$ cat src/rtl/dec_queue_pkg.sv
// Shared types for the decoded-instruction queue: operand, immediate,
// unit and command types, the packed per-slot entry, and default sizing.
// No ports; imported by dec_queue and dec_queue_ptr.
package dec_queue_pkg;

    localparam int AddrWidth     = 32;
    localparam int DecQueueDepth = 8;

    typedef logic [4:0]  RegFile_t;
    typedef logic [31:0] ImmData_t;
    typedef logic [3:0]  OpCommand_t;

    typedef enum logic [1:0] {
        UNIT_ALU = 2'd0,
        UNIT_MEM = 2'd1,
        UNIT_BR  = 2'd2,
        UNIT_MUL = 2'd3
    } ExeUnit_t;

    // One queue slot: everything the issue stage needs about a decoded op.
    typedef struct packed {
        logic [AddrWidth-1:0] pc;
        RegFile_t             rs1;
        RegFile_t             rs2;
        RegFile_t             rd;
        logic                 invalid;
        ImmData_t             imm;
        ExeUnit_t             unit;
        OpCommand_t           command;
    } DecQueueEntry_t;

endpackage

$ cat src/rtl/dec_queue_ptr.sv
// Head/tail/occupancy bookkeeping for dec_queue; 0-cycle decode of full/empty/is_full from registered count.
// Latency: pointer/count update visible 1 cycle after the accepting edge.
// Backpressure: push while full is dropped and sets sticky overflow; pop while empty is ignored.
// Ports: clk, reset, flush; push_i/pop_i requests; head_o/tail_o/count_o state;
//        wr_en_o (push actually stored), full_o, empty_o, is_full_o, overflow_o.
module dec_queue_ptr
    import dec_queue_pkg::*;
#(
    parameter int DEPTH = DecQueueDepth,
    parameter int SLACK = 2,
    localparam int AW   = $clog2(DEPTH),
    localparam int CW   = AW + 1
) (
    input  logic          clk,
    input  logic          reset,
    input  logic          flush,
    input  logic          push_i,
    input  logic          pop_i,
    output logic [AW-1:0] head_o,
    output logic [AW-1:0] tail_o,
    output logic [CW-1:0] count_o,
    output logic          wr_en_o,
    output logic          full_o,
    output logic          empty_o,
    output logic          is_full_o,
    output logic          overflow_o
);

    logic [AW-1:0] head_q, head_d;
    logic [AW-1:0] tail_q, tail_d;
    logic [CW-1:0] count_q, count_d;
    logic          overflow_q, overflow_d;
    logic          push_ok, pop_ok;

    assign full_o    = (count_q == CW'(DEPTH));
    assign empty_o   = (count_q == '0);
    assign is_full_o = (count_q >= CW'(DEPTH - SLACK));

    // Fullness is judged on the registered count, so a same-cycle pop never
    // makes room for a push.
    assign push_ok = push_i && !full_o;
    assign pop_ok  = pop_i && !empty_o;
    assign wr_en_o = push_ok && !flush && !reset;

    always_comb begin
        head_d     = head_q;
        tail_d     = tail_q;
        count_d    = count_q;
        overflow_d = overflow_q;
        if (flush) begin
            head_d     = '0;
            tail_d     = '0;
            count_d    = '0;
            overflow_d = 1'b0;
        end else begin
            // Pointer width is log2(DEPTH), so increments wrap on their own.
            if (push_ok) tail_d = tail_q + AW'(1);
            if (pop_ok)  head_d = head_q + AW'(1);
            count_d = count_q + CW'(push_ok) - CW'(pop_ok);
            if (push_i && full_o) overflow_d = 1'b1;
        end
    end

    always_ff @(posedge clk) begin
        if (reset) begin
            head_q     <= '0;
            tail_q     <= '0;
            count_q    <= '0;
            overflow_q <= 1'b0;
        end else begin
            head_q     <= head_d;
            tail_q     <= tail_d;
            count_q    <= count_d;
            overflow_q <= overflow_d;
        end
    end

    assign head_o     = head_q;
    assign tail_o     = tail_q;
    assign count_o    = count_q;
    assign overflow_o = overflow_q;

endmodule

$ cat src/rtl/dec_queue.sv
// Decoded-instruction FWFT queue between decoder and issue stage.
// Latency: push visible at head 1 cycle later (0 cycles when built with DEC_QUEUE_BYPASS_EN and empty).
// Backpressure: is_full raised SLACK entries early; pushes beyond DEPTH are dropped and flagged in overflow.
// Ports: clk/reset/flush; dec_e_ (active-low push) + dec_* op fields; is_full;
//        iq_e_ (active-low head valid) + iq_* head fields; issue_ready; count; overflow.
// Optional: define DEC_QUEUE_BYPASS_EN for a combinational dec_* -> iq_* path when empty.
module dec_queue
    import dec_queue_pkg::*;
#(
    parameter int ADDR  = AddrWidth,
    parameter int DEPTH = DecQueueDepth,
    parameter int SLACK = 2,
    localparam int AW   = $clog2(DEPTH),
    localparam int CW   = AW + 1
) (
    input  logic            clk,
    input  logic            reset,
    input  logic            flush,
    input  logic            dec_e_,
    input  logic [ADDR-1:0] dec_pc,
    input  RegFile_t        dec_rs1,
    input  RegFile_t        dec_rs2,
    input  RegFile_t        dec_rd,
    input  logic            dec_invalid,
    input  ImmData_t        dec_imm,
    input  ExeUnit_t        dec_unit,
    input  OpCommand_t      dec_command,
    output logic            is_full,
    output logic            iq_e_,
    output logic [ADDR-1:0] iq_pc,
    output RegFile_t        iq_rs1,
    output RegFile_t        iq_rs2,
    output RegFile_t        iq_rd,
    output logic            iq_invalid,
    output ImmData_t        iq_imm,
    output ExeUnit_t        iq_unit,
    output OpCommand_t      iq_command,
    input  logic            issue_ready,
    output logic [CW-1:0]   count,
    output logic            overflow
);

    DecQueueEntry_t mem_q [DEPTH];
    DecQueueEntry_t dec_entry;
    DecQueueEntry_t out_entry;
    DecQueueEntry_t head_entry;

    logic [AW-1:0] head, tail;
    logic          wr_en, full, empty;
    logic          push_req, pop_req;
    logic          dec_vld;

    assign dec_vld = !dec_e_;

    always_comb begin
        dec_entry         = '0;
        dec_entry.pc      = dec_pc;
        dec_entry.rs1     = dec_rs1;
        dec_entry.rs2     = dec_rs2;
        dec_entry.rd      = dec_rd;
        dec_entry.invalid = dec_invalid;
        dec_entry.imm     = dec_imm;
        dec_entry.unit    = dec_unit;
        dec_entry.command = dec_command;
    end

    // Head fields read as zero while nothing is queued.
    assign head_entry = empty ? '0 : mem_q[head];
    assign pop_req    = issue_ready && !empty;

`ifdef DEC_QUEUE_BYPASS_EN
    logic byp_vld;

    // An op arriving at an empty queue is presented immediately; if the issue
    // stage takes it this cycle it never touches storage.
    assign byp_vld   = empty && dec_vld && !flush && !reset;
    assign push_req  = dec_vld && !(byp_vld && issue_ready);
    assign out_entry = byp_vld ? dec_entry : head_entry;
    assign iq_e_     = !(byp_vld || !empty);
`else
    assign push_req  = dec_vld;
    assign out_entry = head_entry;
    assign iq_e_     = empty;
`endif

    dec_queue_ptr #(
        .DEPTH (DEPTH),
        .SLACK (SLACK)
    ) u_ptr (
        .clk        (clk),
        .reset      (reset),
        .flush      (flush),
        .push_i     (push_req),
        .pop_i      (pop_req),
        .head_o     (head),
        .tail_o     (tail),
        .count_o    (count),
        .wr_en_o    (wr_en),
        .full_o     (full),
        .empty_o    (empty),
        .is_full_o  (is_full),
        .overflow_o (overflow)
    );

    // Storage needs no reset: occupancy alone decides what is visible.
    always_ff @(posedge clk) begin
        if (wr_en) mem_q[tail] <= dec_entry;
    end

    assign iq_pc      = out_entry.pc;
    assign iq_rs1     = out_entry.rs1;
    assign iq_rs2     = out_entry.rs2;
    assign iq_rd      = out_entry.rd;
    assign iq_invalid = out_entry.invalid;
    assign iq_imm     = out_entry.imm;
    assign iq_unit    = out_entry.unit;
    assign iq_command = out_entry.command;

endmodule

$ cat config.mk
export PLATFORM = ihp-sg13g2
export DESIGN_NAME = dec_queue
export DESIGN_NICKNAME = d
export VERILOG_FILES = /design/src/rtl/dec_queue_pkg.sv /design/src/rtl/dec_queue_ptr.sv /design/src/rtl/dec_queue.sv
export SDC_FILE = /design/constraint.sdc
export NUM_CORES = 1
export LEC_CHECK = 0
export BUFFER_PORTS_ARGS = -buffer_cell sg13g2_buf_2
export CAP_MARGIN = 20
export CELL_PAD_IN_SITES_DETAIL_PLACEMENT = 0
export CELL_PAD_IN_SITES_GLOBAL_PLACEMENT = 1
export CORE_MARGIN = 20
export CORE_UTILIZATION = 48
export CTS_CLUSTER_DIAMETER = 200
export DETAILED_ROUTE_END_ITERATION = 16
export PLACE_DENSITY = 0.73
export SLEW_MARGIN = 40
export SYNTH_ARGS = -nofsm -noshare
export SYNTH_HDL_FRONTEND = slang
export SYNTH_HIERARCHICAL = 1
export SYNTH_SLANG_ARGS = --single-unit
$ cat constraint.sdc
create_clock -name clk -period 3 [get_ports clk]
set_input_delay 0.45 -clock clk [delete_from_list [all_inputs] [get_ports clk]]
set_output_delay 0.45 -clock clk [all_outputs]
set_load 0.05 [all_outputs]
==> impl_metrics.tcl, run 1 <==
set metrics [dict create \
    pwr_density_cell_nw_per_um2 332 \
    tns_ns 0 \
    worstSetupPathType "reg2out" \
    finalMaxSlewViolations 0 \
    wl_metal2_um 54200 \
    cp_max_fo 8 \
    wl_per_cell_um 32.9 \
    grt_max_degree 17 \
    syn_to_final_growth_pct 16.9 \
    leakagePower_nw 3770 \
    ys.warnings.count 4 \
    start_util 0.488 \
    cts_resized 0 \
    vias 17997 \
    viasPerCell 5.79 \
    grt_pass1_vias 20640 \
    wl_metal3_um 47500 \
    path_common_cell "buf_1" \
    routed_wl_um 102000 \
    rsz0062_at_grt "no" \
    clk_latency_ns 0.35 \
    timing.rr.start "u_ptr/count_o[1]" \
    crit_slowest_cell "buf_1" \
    fin_nets 3191 \
    reg2reg_slack_ns 0.99 \
    place_inst 2993 \
    ios 184 \
    std_cell_rows 92 \
    die_h_um 393 \
    failed_checks "max-fanout violations" \
    grt_overflow 0 \
    endpoint "iq_rd[2]" \
    crit_arrival_ns 2.02 \
    gp_congestion 0.504 \
    path_buf_inv 3 \
    diodes 0 \
    grt_usage 0.0858 \
    clk_path_buf_depth 3 \
    drv_fanout 1 \
    worst_slew_pin_slew_ns 0.554 \
    port_buffers 183 \
    cts_tree "done" \
    numCtsBuffers 105 \
    postCtsSetupBuffers 0 \
    core_area_um2 123000 \
    worstPathRequired_ns 2.55 \
    tap_cells 0 \
    holdBufCountCts 0 \
    hold_slack_ns 0.313 \
    ir_worst_vdd_v 0.00674 \
    reg2reg_depth 7 \
    startpoint_type "flop" \
    drtAntennaViolNets 0 \
    metal4_length_um 559 \
    cpPeakStageDelay_ns 0.42 \
    die_area_um2 154000 \
    path_cells "buf_1 > buf_1 > mux4_1 > nand2b_1 > a21oi_1 > buf_2" \
    drive_gt1_frac 0.117 \
    r2r_end "mem_q[1][32]" \
    status "complete, but fails checks" \
    die_width_um 393 \
    seq_area_frac_synth 0.573 \
    end_kind "output pin" \
    clk_pin_slew_ns 0.03 \
    setup_viol 0 \
    synth.cell_area_um2 59800 \
    numClockSinks 699 \
    synth_cell_types 34 \
    slew_headroom 0.779 \
    place_hpwl_um 76300 \
    cap_violations 0 \
    htree_levels 4 \
    fin_cells 3107 \
    nFillCells 5973 \
    synth_cells 2129 \
    post-route-min-period_ns 2.47 \
    syn_avg_cell_area_um2 28.1 \
    antenna_found_initial 0 \
    dr.pass1.iters 4 \
    clock_skew_ns 0.00795 \
    cts_root_buf "buf_16" \
    dr.first_iter.drc_count 582 \
    critical_path.startpoint "u_ptr/head_o[0]" \
    synth-seq-cells 699 \
    grt_pass1_wl_um 156000 \
    cp_top_family "buffers and inverters" \
    fin_crit_sh 0.823 \
    worstSetupPathDepth 6 \
    hold_path.class "reg2reg" \
    final_cell_mix "dfrbpq_1, tiehi, mux2_1" \
    drc 0 \
    hold_violations 0 \
    fmax_mhz 405 \
]
## area by class of cell
| class | instances | area, um^2 | share of cell area |
|---|---|---|---|
| inverter | 4 | 27.2 | 0.000389 |
| clock buffer | 114 | 5170 | 0.0740 |
| tie | 699 | 5070 | 0.0726 |
| multi-input combinational | 1185 | 21900 | 0.314 |
| sequential | 699 | 34200 | 0.490 |
| timing repair buffer | 406 | 3470 | 0.0497 |
## sequential cells by signal (all words and copies together), names as in the netlist
name,count
u_ptr/head_o,3
u_ptr/count_o,4
mem_q,688
u_ptr/tail_o,3
u_ptr/overflow_o,1
## layer usage
| metal | up-vias | share of wire | GRT usage |
|---|---|---|---|
| Metal1 | 9667 | - | - |
| Metal2 | 8247 | 0.53 | 0.202 |
| Metal3 | 81 | 0.46 | 0.146 |
| Metal4 | 2 | 0.0055 | 0 |
| Metal5 | - | 0.000029 | 0 |
## power breakdown
| group | total, mW | switching (mW) | internal [mW] |
|---|---|---|---|
| Sequential | 13.7 | 0.225 | 13.5 |
| Clock | 8.30 | 2.79 | 5.51 |
| Combinational | 1.20 | 0.555 | 0.648 |
| Total | 23.2 | 3.57 | 19.6 |
## worst min path at each step
stage	from	cells past startpoint	end	slack, ns
2_1_floorplan	mem_q[5][45]	1	mem_q[5][45]	0.30
6_report	mem_q[5][64]	1	mem_q[5][64]	0.31
3_3_place_gp	mem_q[2][2]	1	mem_q[2][2]	0.31
3_5_place_dp	mem_q[4][45]	1	mem_q[4][45]	0.31
5_1_grt	dec_pc[15]	2	mem_q[7][69]	0.28
4_1_cts	dec_pc[29]	2	mem_q[6][83]	0.27
## worst reg2reg max path, delay by kind of cell (launching register included)
family | cells | stage delay (ns)
flops | 1 | 0.25
simple gates | 4 | 0.95
mux | 1 | 0.18
buf+inv | 2 | 0.50
## Yosys cell counts
master	number	area, um^2
and4_1	1	14.5
a221oi_1	2	29.0
xnor2_1	3	43.5
buf_16	16	726
o21ai_1	2	18.1
nand3b_1	1	12.7
nor3_1	2	18.1
xor2_1	3	43.5
dfrbpq_1	699	34200
a21oi_1	91	826
nand2b_1	91	826
or4_2	1	16.3
inv_4	1	10.9
buf_4	42	610
nor3_2	2	32.7
inv_1	3	16.3
nor2_2	4	43.5
nor2_1	13	94.3
nand4_1	1	10.9
mux4_1	172	6550
nor2b_1	2	18.1
a21o_1	1	12.7
tiehi	2	14.5
buf_1	102	740
nor4_1	1	10.9
nand3_1	3	27.2
nand2b_2	2	29.0
nand2_1	92	668
and2_1	1	9.07
mux2_1	689	12500
buf_8	55	1300
buf_2	24	218
a21oi_2	2	29.0
or2_1	3	27.2
## through the flow
stage | utilization | area [um^2] | power, mW | setup WS [ns]
floorplan | - | 64800 | 14.7 | 1.18
global placement | 0.528 | 64700 | 15.0 | 0.578
detailed placement | 0.528 | 64700 | 15.0 | 0.605
CTS | 0.571 | 69900 | 23.3 | 0.438
global route | 0.571 | 69900 | 23.8 | 0.342
finish | 0.571 | 69900 | 23.2 | 0.531
## kinds of logic (layout without fill, tap and decap cells)
group,after synthesis,in the layout,synth area share
multiplexers,861,861,0.319
flip-flops,699,699,0.573
buffers and inverters,243,524,0.0605
AND/OR/NAND/NOR,220,220,0.0311
AO/OA/AOI/OAI,98,98,0.0153
XOR/XNOR,6,6,0.00146
other,2,699,0.000243
Power figures use the tool's default switching activity.
==> inputs of run 2 (changes only) <==
- PLACE_DENSITY: 0.73 -> 0.76
- clock period: 3 -> 2.1 ns (I/O delays scaled with it)
==> run 2 against run 1 <==
- the run still ends with max-fanout violations unresolved
- total power rose by 43%
- combinational power rose by 48%
- setup slack got worse by 0.40 ns
- design area rose by 1.6%
- hold slack got worse by 0.096 ns
- non-clock buffer count rose by 34
- die area did not move
- wire length rose by 2.2%
- sequential cell count did not move
- clock skew rose by 0.0016 ns
- final cell count rose by 1.1%
==> impl_metrics.tcl, run 2 (synthesized netlist as in run 1, its figures left out) <==
set metrics [dict create \
    drive_gt1_frac 0.148 \
    ir_worst_vdd_v 0.00716 \
    vias 18176 \
    hold_path.class "in2reg" \
    clock_skew_ns 0.00955 \
    final_common_cell "tiehi" \
    port_buffers 183 \
    status "complete, but fails checks" \
    setup_viol 0 \
    drv_fanout 1 \
    crit_arrival_ns 1.65 \
    grt_pass1_vias 20807 \
    grt_pass1_wl_um 158000 \
    place_hpwl_um 77800 \
    cpPeakStageDelay_ns 0.22 \
    cp_top_family "buffers and inverters" \
    htree_levels 4 \
    endpoint "iq_imm[30]" \
    largest_register_ffs 688 \
    finalMaxSlewViolations 0 \
    r2r_end "mem_q[5][12]" \
    worstSetupPathType "reg2out" \
    critical_path.startpoint "u_ptr/head_o[0]" \
    regMostFlops "mem_q" \
    die_area_um2 154000 \
    viasPerCell 5.79 \
    failed_checks "max-fanout violations" \
    hold_violations 0 \
    end_kind "output pin" \
    timing.rr.start "u_ptr/count_o[2]" \
    worst_slew_pin_slew_ns 0.397 \
    drc 0 \
    reg2reg_slack_ns 0.36 \
    wl_per_cell_um 33.3 \
    fin_cells 3141 \
    startpoint_type "flop" \
    holdBufCountCts 0 \
    clk_latency_ns 0.35 \
    cts_tree "done" \
    gp_congestion 0.501 \
    cap_violations 0 \
    pwr_density_cell_nw_per_um2 467 \
    dr.pass1.iters 4 \
    grt_overflow 0 \
    diodes 0 \
    tns_ns 0 \
    std_cell_rows 92 \
    syn_to_final_growth_pct 18.8 \
    worstSetupPathDepth 7 \
    fin_nets 3225 \
    grt_max_degree 17 \
    routed_wl_um 105000 \
    start_util 0.488 \
    path_buf_inv 4 \
    dr.first_iter.drc_count 658 \
    drtAntennaViolNets 0 \
    crit_slowest_cell "buf_2" \
    die_width_um 393 \
    ios 184 \
    cp_max_fo 8 \
    core_area_um2 123000 \
    fin_crit_sh 0.936 \
    numCtsBuffers 105 \
    grt_usage 0.0875 \
    post-route-min-period_ns 1.96 \
    reg2reg_depth 9 \
    path_cells "buf_8 > buf_2 > buf_2 > mux4_1 > nand2b_1 > a21oi_1 > buf_2" \
    final_cell_mix "tiehi, dfrbpq_1, mux2_1" \
    tap_cells 0 \
    slew_headroom 0.842 \
    cts_root_buf "buf_16" \
    antenna_found_initial 0 \
    place_inst 3026 \
    worstPathRequired_ns 1.78 \
    rsz0062_at_grt "no" \
    path_common_cell "buf_2" \
    die_h_um 393 \
    fmax_mhz 509 \
    clk_path_buf_depth 3 \
    numClockSinks 699 \
    leakagePower_nw 3750 \
    clk_pin_slew_ns 0.02 \
]
==> run 2: worst reg2reg max path, stage by stage (launching register included) <==
cell and delay (ns):
dfrbpq_1 0.25, nor3_2 0.09, and2_1 0.11, nor3_1 0.18, buf_1 0.17, nand2_1 0.11, nor2_1 0.16, buf_4 0.19
buf_2 0.18, mux2_1 0.19
==> run 2: area by class of cell <==
| class | count | area [um^2] |
|---|---|---|
| Sequential cell | 699 | 34200 |
| Clock buffer | 114 | 5170 |
| Multi-Input combinational cell | 1185 | 21900 |
| Fill cell | 5833 | 51500 |
| Tie cell | 699 | 5070 |
| Timing Repair Buffer | 440 | 4580 |
| Inverter | 4 | 34.5 |
==> run 2: worst min path at each step <==
| stage | startpoint | endpoint | slack (ns) | cells after the start |
|---|---|---|---|---|
| floorplan | mem_q[5][45] | mem_q[5][45] | 0.30 | 1 |
| global placement | u_ptr/overflow_o | u_ptr/overflow_o | 0.29 | 2 |
| detailed placement | u_ptr/overflow_o | u_ptr/overflow_o | 0.29 | 2 |
| CTS | dec_pc[3] | mem_q[5][57] | 0.15 | 2 |
| global route | dec_pc[18] | mem_q[3][72] | 0.15 | 2 |
| finish | dec_pc[18] | mem_q[3][72] | 0.22 | 2 |
==> run 2: layer usage <==
metal / wire length (um) / vias up / GRT usage
Metal5: 3 / - / 0
Metal4: 862 / 2 / 0.000897
Metal3: 47100 / 99 / 0.144
Metal2: 56600 / 8329 / 0.212
Metal1: - / 9746 / -
==> run 2: per-stage QoR <==
| stage | instance area (um^2) | worst slack, ns | hold slack (ns) | util | power [mW] |
|---|---|---|---|---|---|
| 2_1_floorplan | 64800 | 0.395 | 0.298 | - | 21.0 |
| 4_1_cts | 70900 | 0.000603 | 0.147 | 0.579 | 33.3 |
| 3_3_place_gp | 65700 | 0.182 | 0.286 | 0.537 | 21.4 |
| 5_1_grt | 71000 | 0.00114 | 0.150 | 0.580 | 34.0 |
| 3_5_place_dp | 65700 | 0.174 | 0.291 | 0.537 | 21.5 |
| 6_report | 71000 | 0.135 | 0.217 | 0.580 | 33.2 |
==> run 2: where the power goes <==
group | switching [mW] | internal, mW
Combinational | 0.824 | 0.941
Clock | 3.96 | 7.87
Sequential | 0.321 | 19.2
Total | 5.11 | 28.1
==> run 2: timing repair <==
item                       4_1_cts  5_1_grt
resized for setup               10       18
hold endpoints to repair         0        0
setup buffers                    0        1
pin swaps                        0        1
setup endpoints to repair       33       53
==> inputs of run 3 (changes only) <==
- CORE_ASPECT_RATIO: not set -> 0.9
- SKIP_LAST_GASP: not set -> 1
==> run 3 against run 2 <==
- the flow still finishes with violations (max-fanout violations)
- final cell count up 0.35%
- combinational power about the same
- design area down 0.48%
- wire length up 1.9%
- total power about the same
- highest routed layer unchanged
- largest power group unchanged
- hold slack better by 0.0057 ns
- clock skew about the same
- register-to-register slack better by 0.05 ns
- critical path depth unchanged
- via count up 1.4%
==> impl_metrics.tcl, run 3 (synthesized netlist as in run 1, its figures left out) <==
set metrics [dict create \
    grt_usage 0.0879 \
    setup_viol 0 \
    crit_arrival_ns 1.64 \
    die_area_um2 154000 \
    placed_cell_area_um2 65400 \
    fmax_mhz 512 \
    reg2reg_depth 8 \
    gp_congestion 0.508 \
    pwr_density_cell_nw_per_um2 469 \
    min-delay-start "dec_pc[20]" \
    viasPerCell 5.85 \
    worst_slew_pin_slew_ns 0.374 \
    multi_input_area_um2 21900 \
    grt_overflow 0 \
    hold_violations 0 \
    hold_path.class "in2reg" \
    ir_worst_vdd_v 0.0163 \
    postCtsSetupBuffers 0 \
    fin_crit_sh 0.930 \
    htree_levels 4 \
    drive_gt1_frac 0.138 \
    leakagePower_nw 3720 \
    final_util 0.579 \
    slew_headroom 0.851 \
    grt_pass1_vias 20785 \
    core_area_um2 122000 \
    cts_tree "done" \
    port_buffers 183 \
    diodes 0 \
    clock_skew_ns 0.00922 \
    dp_slack_ns 0.180 \
    final_cell_mix "tiehi, dfrbpq_1, mux2_1" \
    numCtsBuffers 105 \
    status "complete, but fails checks" \
    wl_per_cell_um 33.8 \
    startpoint_type "flop" \
    die_h_um 375 \
    drv_fanout 1 \
    holdBufCountCts 0 \
    dr.first_iter.drc_count 528 \
    timing.rr.start "u_ptr/count_o[0]" \
    fin_nets 3236 \
    tap_cells 0 \
    rsz0062_at_grt "yes" \
    final_cell_area_um2 70700 \
    largest_register_ffs 688 \
    regArea_um2 34200 \
    clk_pin_slew_ns 0.02 \
    syn_to_final_growth_pct 18.2 \
    vias 18425 \
    clk_path_buf_depth 3 \
    fin_ws_ns 0.147 \
    post-route-min-period_ns 1.95 \
    end_kind "output pin" \
    holdPathStages 2 \
    grt_max_degree 17 \
    regMostFlops "mem_q" \
    start_util 0.489 \
    hold_slack_ns 0.222 \
    critical_path.startpoint "u_ptr/head_o[0]" \
    worstSetupPathType "reg2out" \
    std_cell_rows 87 \
    worstPathRequired_ns 1.78 \
    cap_violations 0 \
    finalMaxSlewViolations 0 \
    die_width_um 412 \
    cp_max_fo 8 \
    place_hpwl_um 79800 \
    drc 0 \
    drtAntennaViolNets 0 \
    grt_pass1_wl_um 160000 \
    final_common_cell "tiehi" \
    numClockSinks 699 \
    failed_checks "max-fanout violations" \
    antenna_found_initial 0 \
    routed_wl_um 107000 \
    ios 184 \
    dr.pass1.iters 4 \
    clk_latency_ns 0.35 \
    tns_ns 0 \
    cts_root_buf "buf_16" \
    nFillCells 5903 \
]
==> run 3: cell count changes in the layout (fill, tap and decap cells not counted) <==
cell,delta
buf_1,+44
buf_8,-24
buf_2,-5
buf_4,-4
a21oi_1,-3
a21oi_2,+3
dfrbpq_1,-1
dfrbpq_2,+1
inv_4,+1
inv_8,-1
==> run 3: critical path, stage by stage, from the launching register on <==
cell and delay (ns):
dfrbpq_1 0.22, buf_8 0.13, buf_4 0.16, buf_2 0.22, mux4_1 0.30, nand2b_1 0.05, a21oi_1 0.07, buf_2 0.15
==> run 3: final timing paths <==
check / slack, ns / to
hold / removal: 0.22 / mem_q[0][74]
hold reg to reg: 0.31 / mem_q[1][46]
setup / recovery: 0.15 / iq_pc[4]
setup reg to reg: 0.41 / mem_q[5][42]
==> run 3: repair_timing <==
action / 4_1_cts / 5_1_grt
setup endpoints to repair: 17 / 24
pin swaps: 0 / 0
gates resized for setup: 5 / 15
==> run 3: routing by layer <==
metal,track usage,routed length [um],share of wire
Metal5,0,10,0.000094
Metal4,0,473,0.0044
Metal2,0.213,58400,0.55
Metal3,0.145,47700,0.45
==> run 3: per-stage QoR <==
stage | instances | total power, mW
finish | 3152 | 33.2
global route | 3152 | 34.0
CTS | 3152 | 33.3
detailed placement | 3038 | 21.4
global placement | 3038 | 21.4
floorplan | 2826 | 21.0
==> run 3: where the power goes <==
part | switching, mW | internal [mW]
clock network | 3.97 | 7.87
registers | 0.329 | 19.2
logic | 0.814 | 0.935
==> run 3: cell type report <==
type                            count  area share
Multi-Input combinational cell   1185       0.310
Timing Repair Buffer              451      0.0599
Sequential cell                   699       0.485
Inverter                            4    0.000385
Tie cell                          699      0.0718
Clock buffer                      114      0.0732
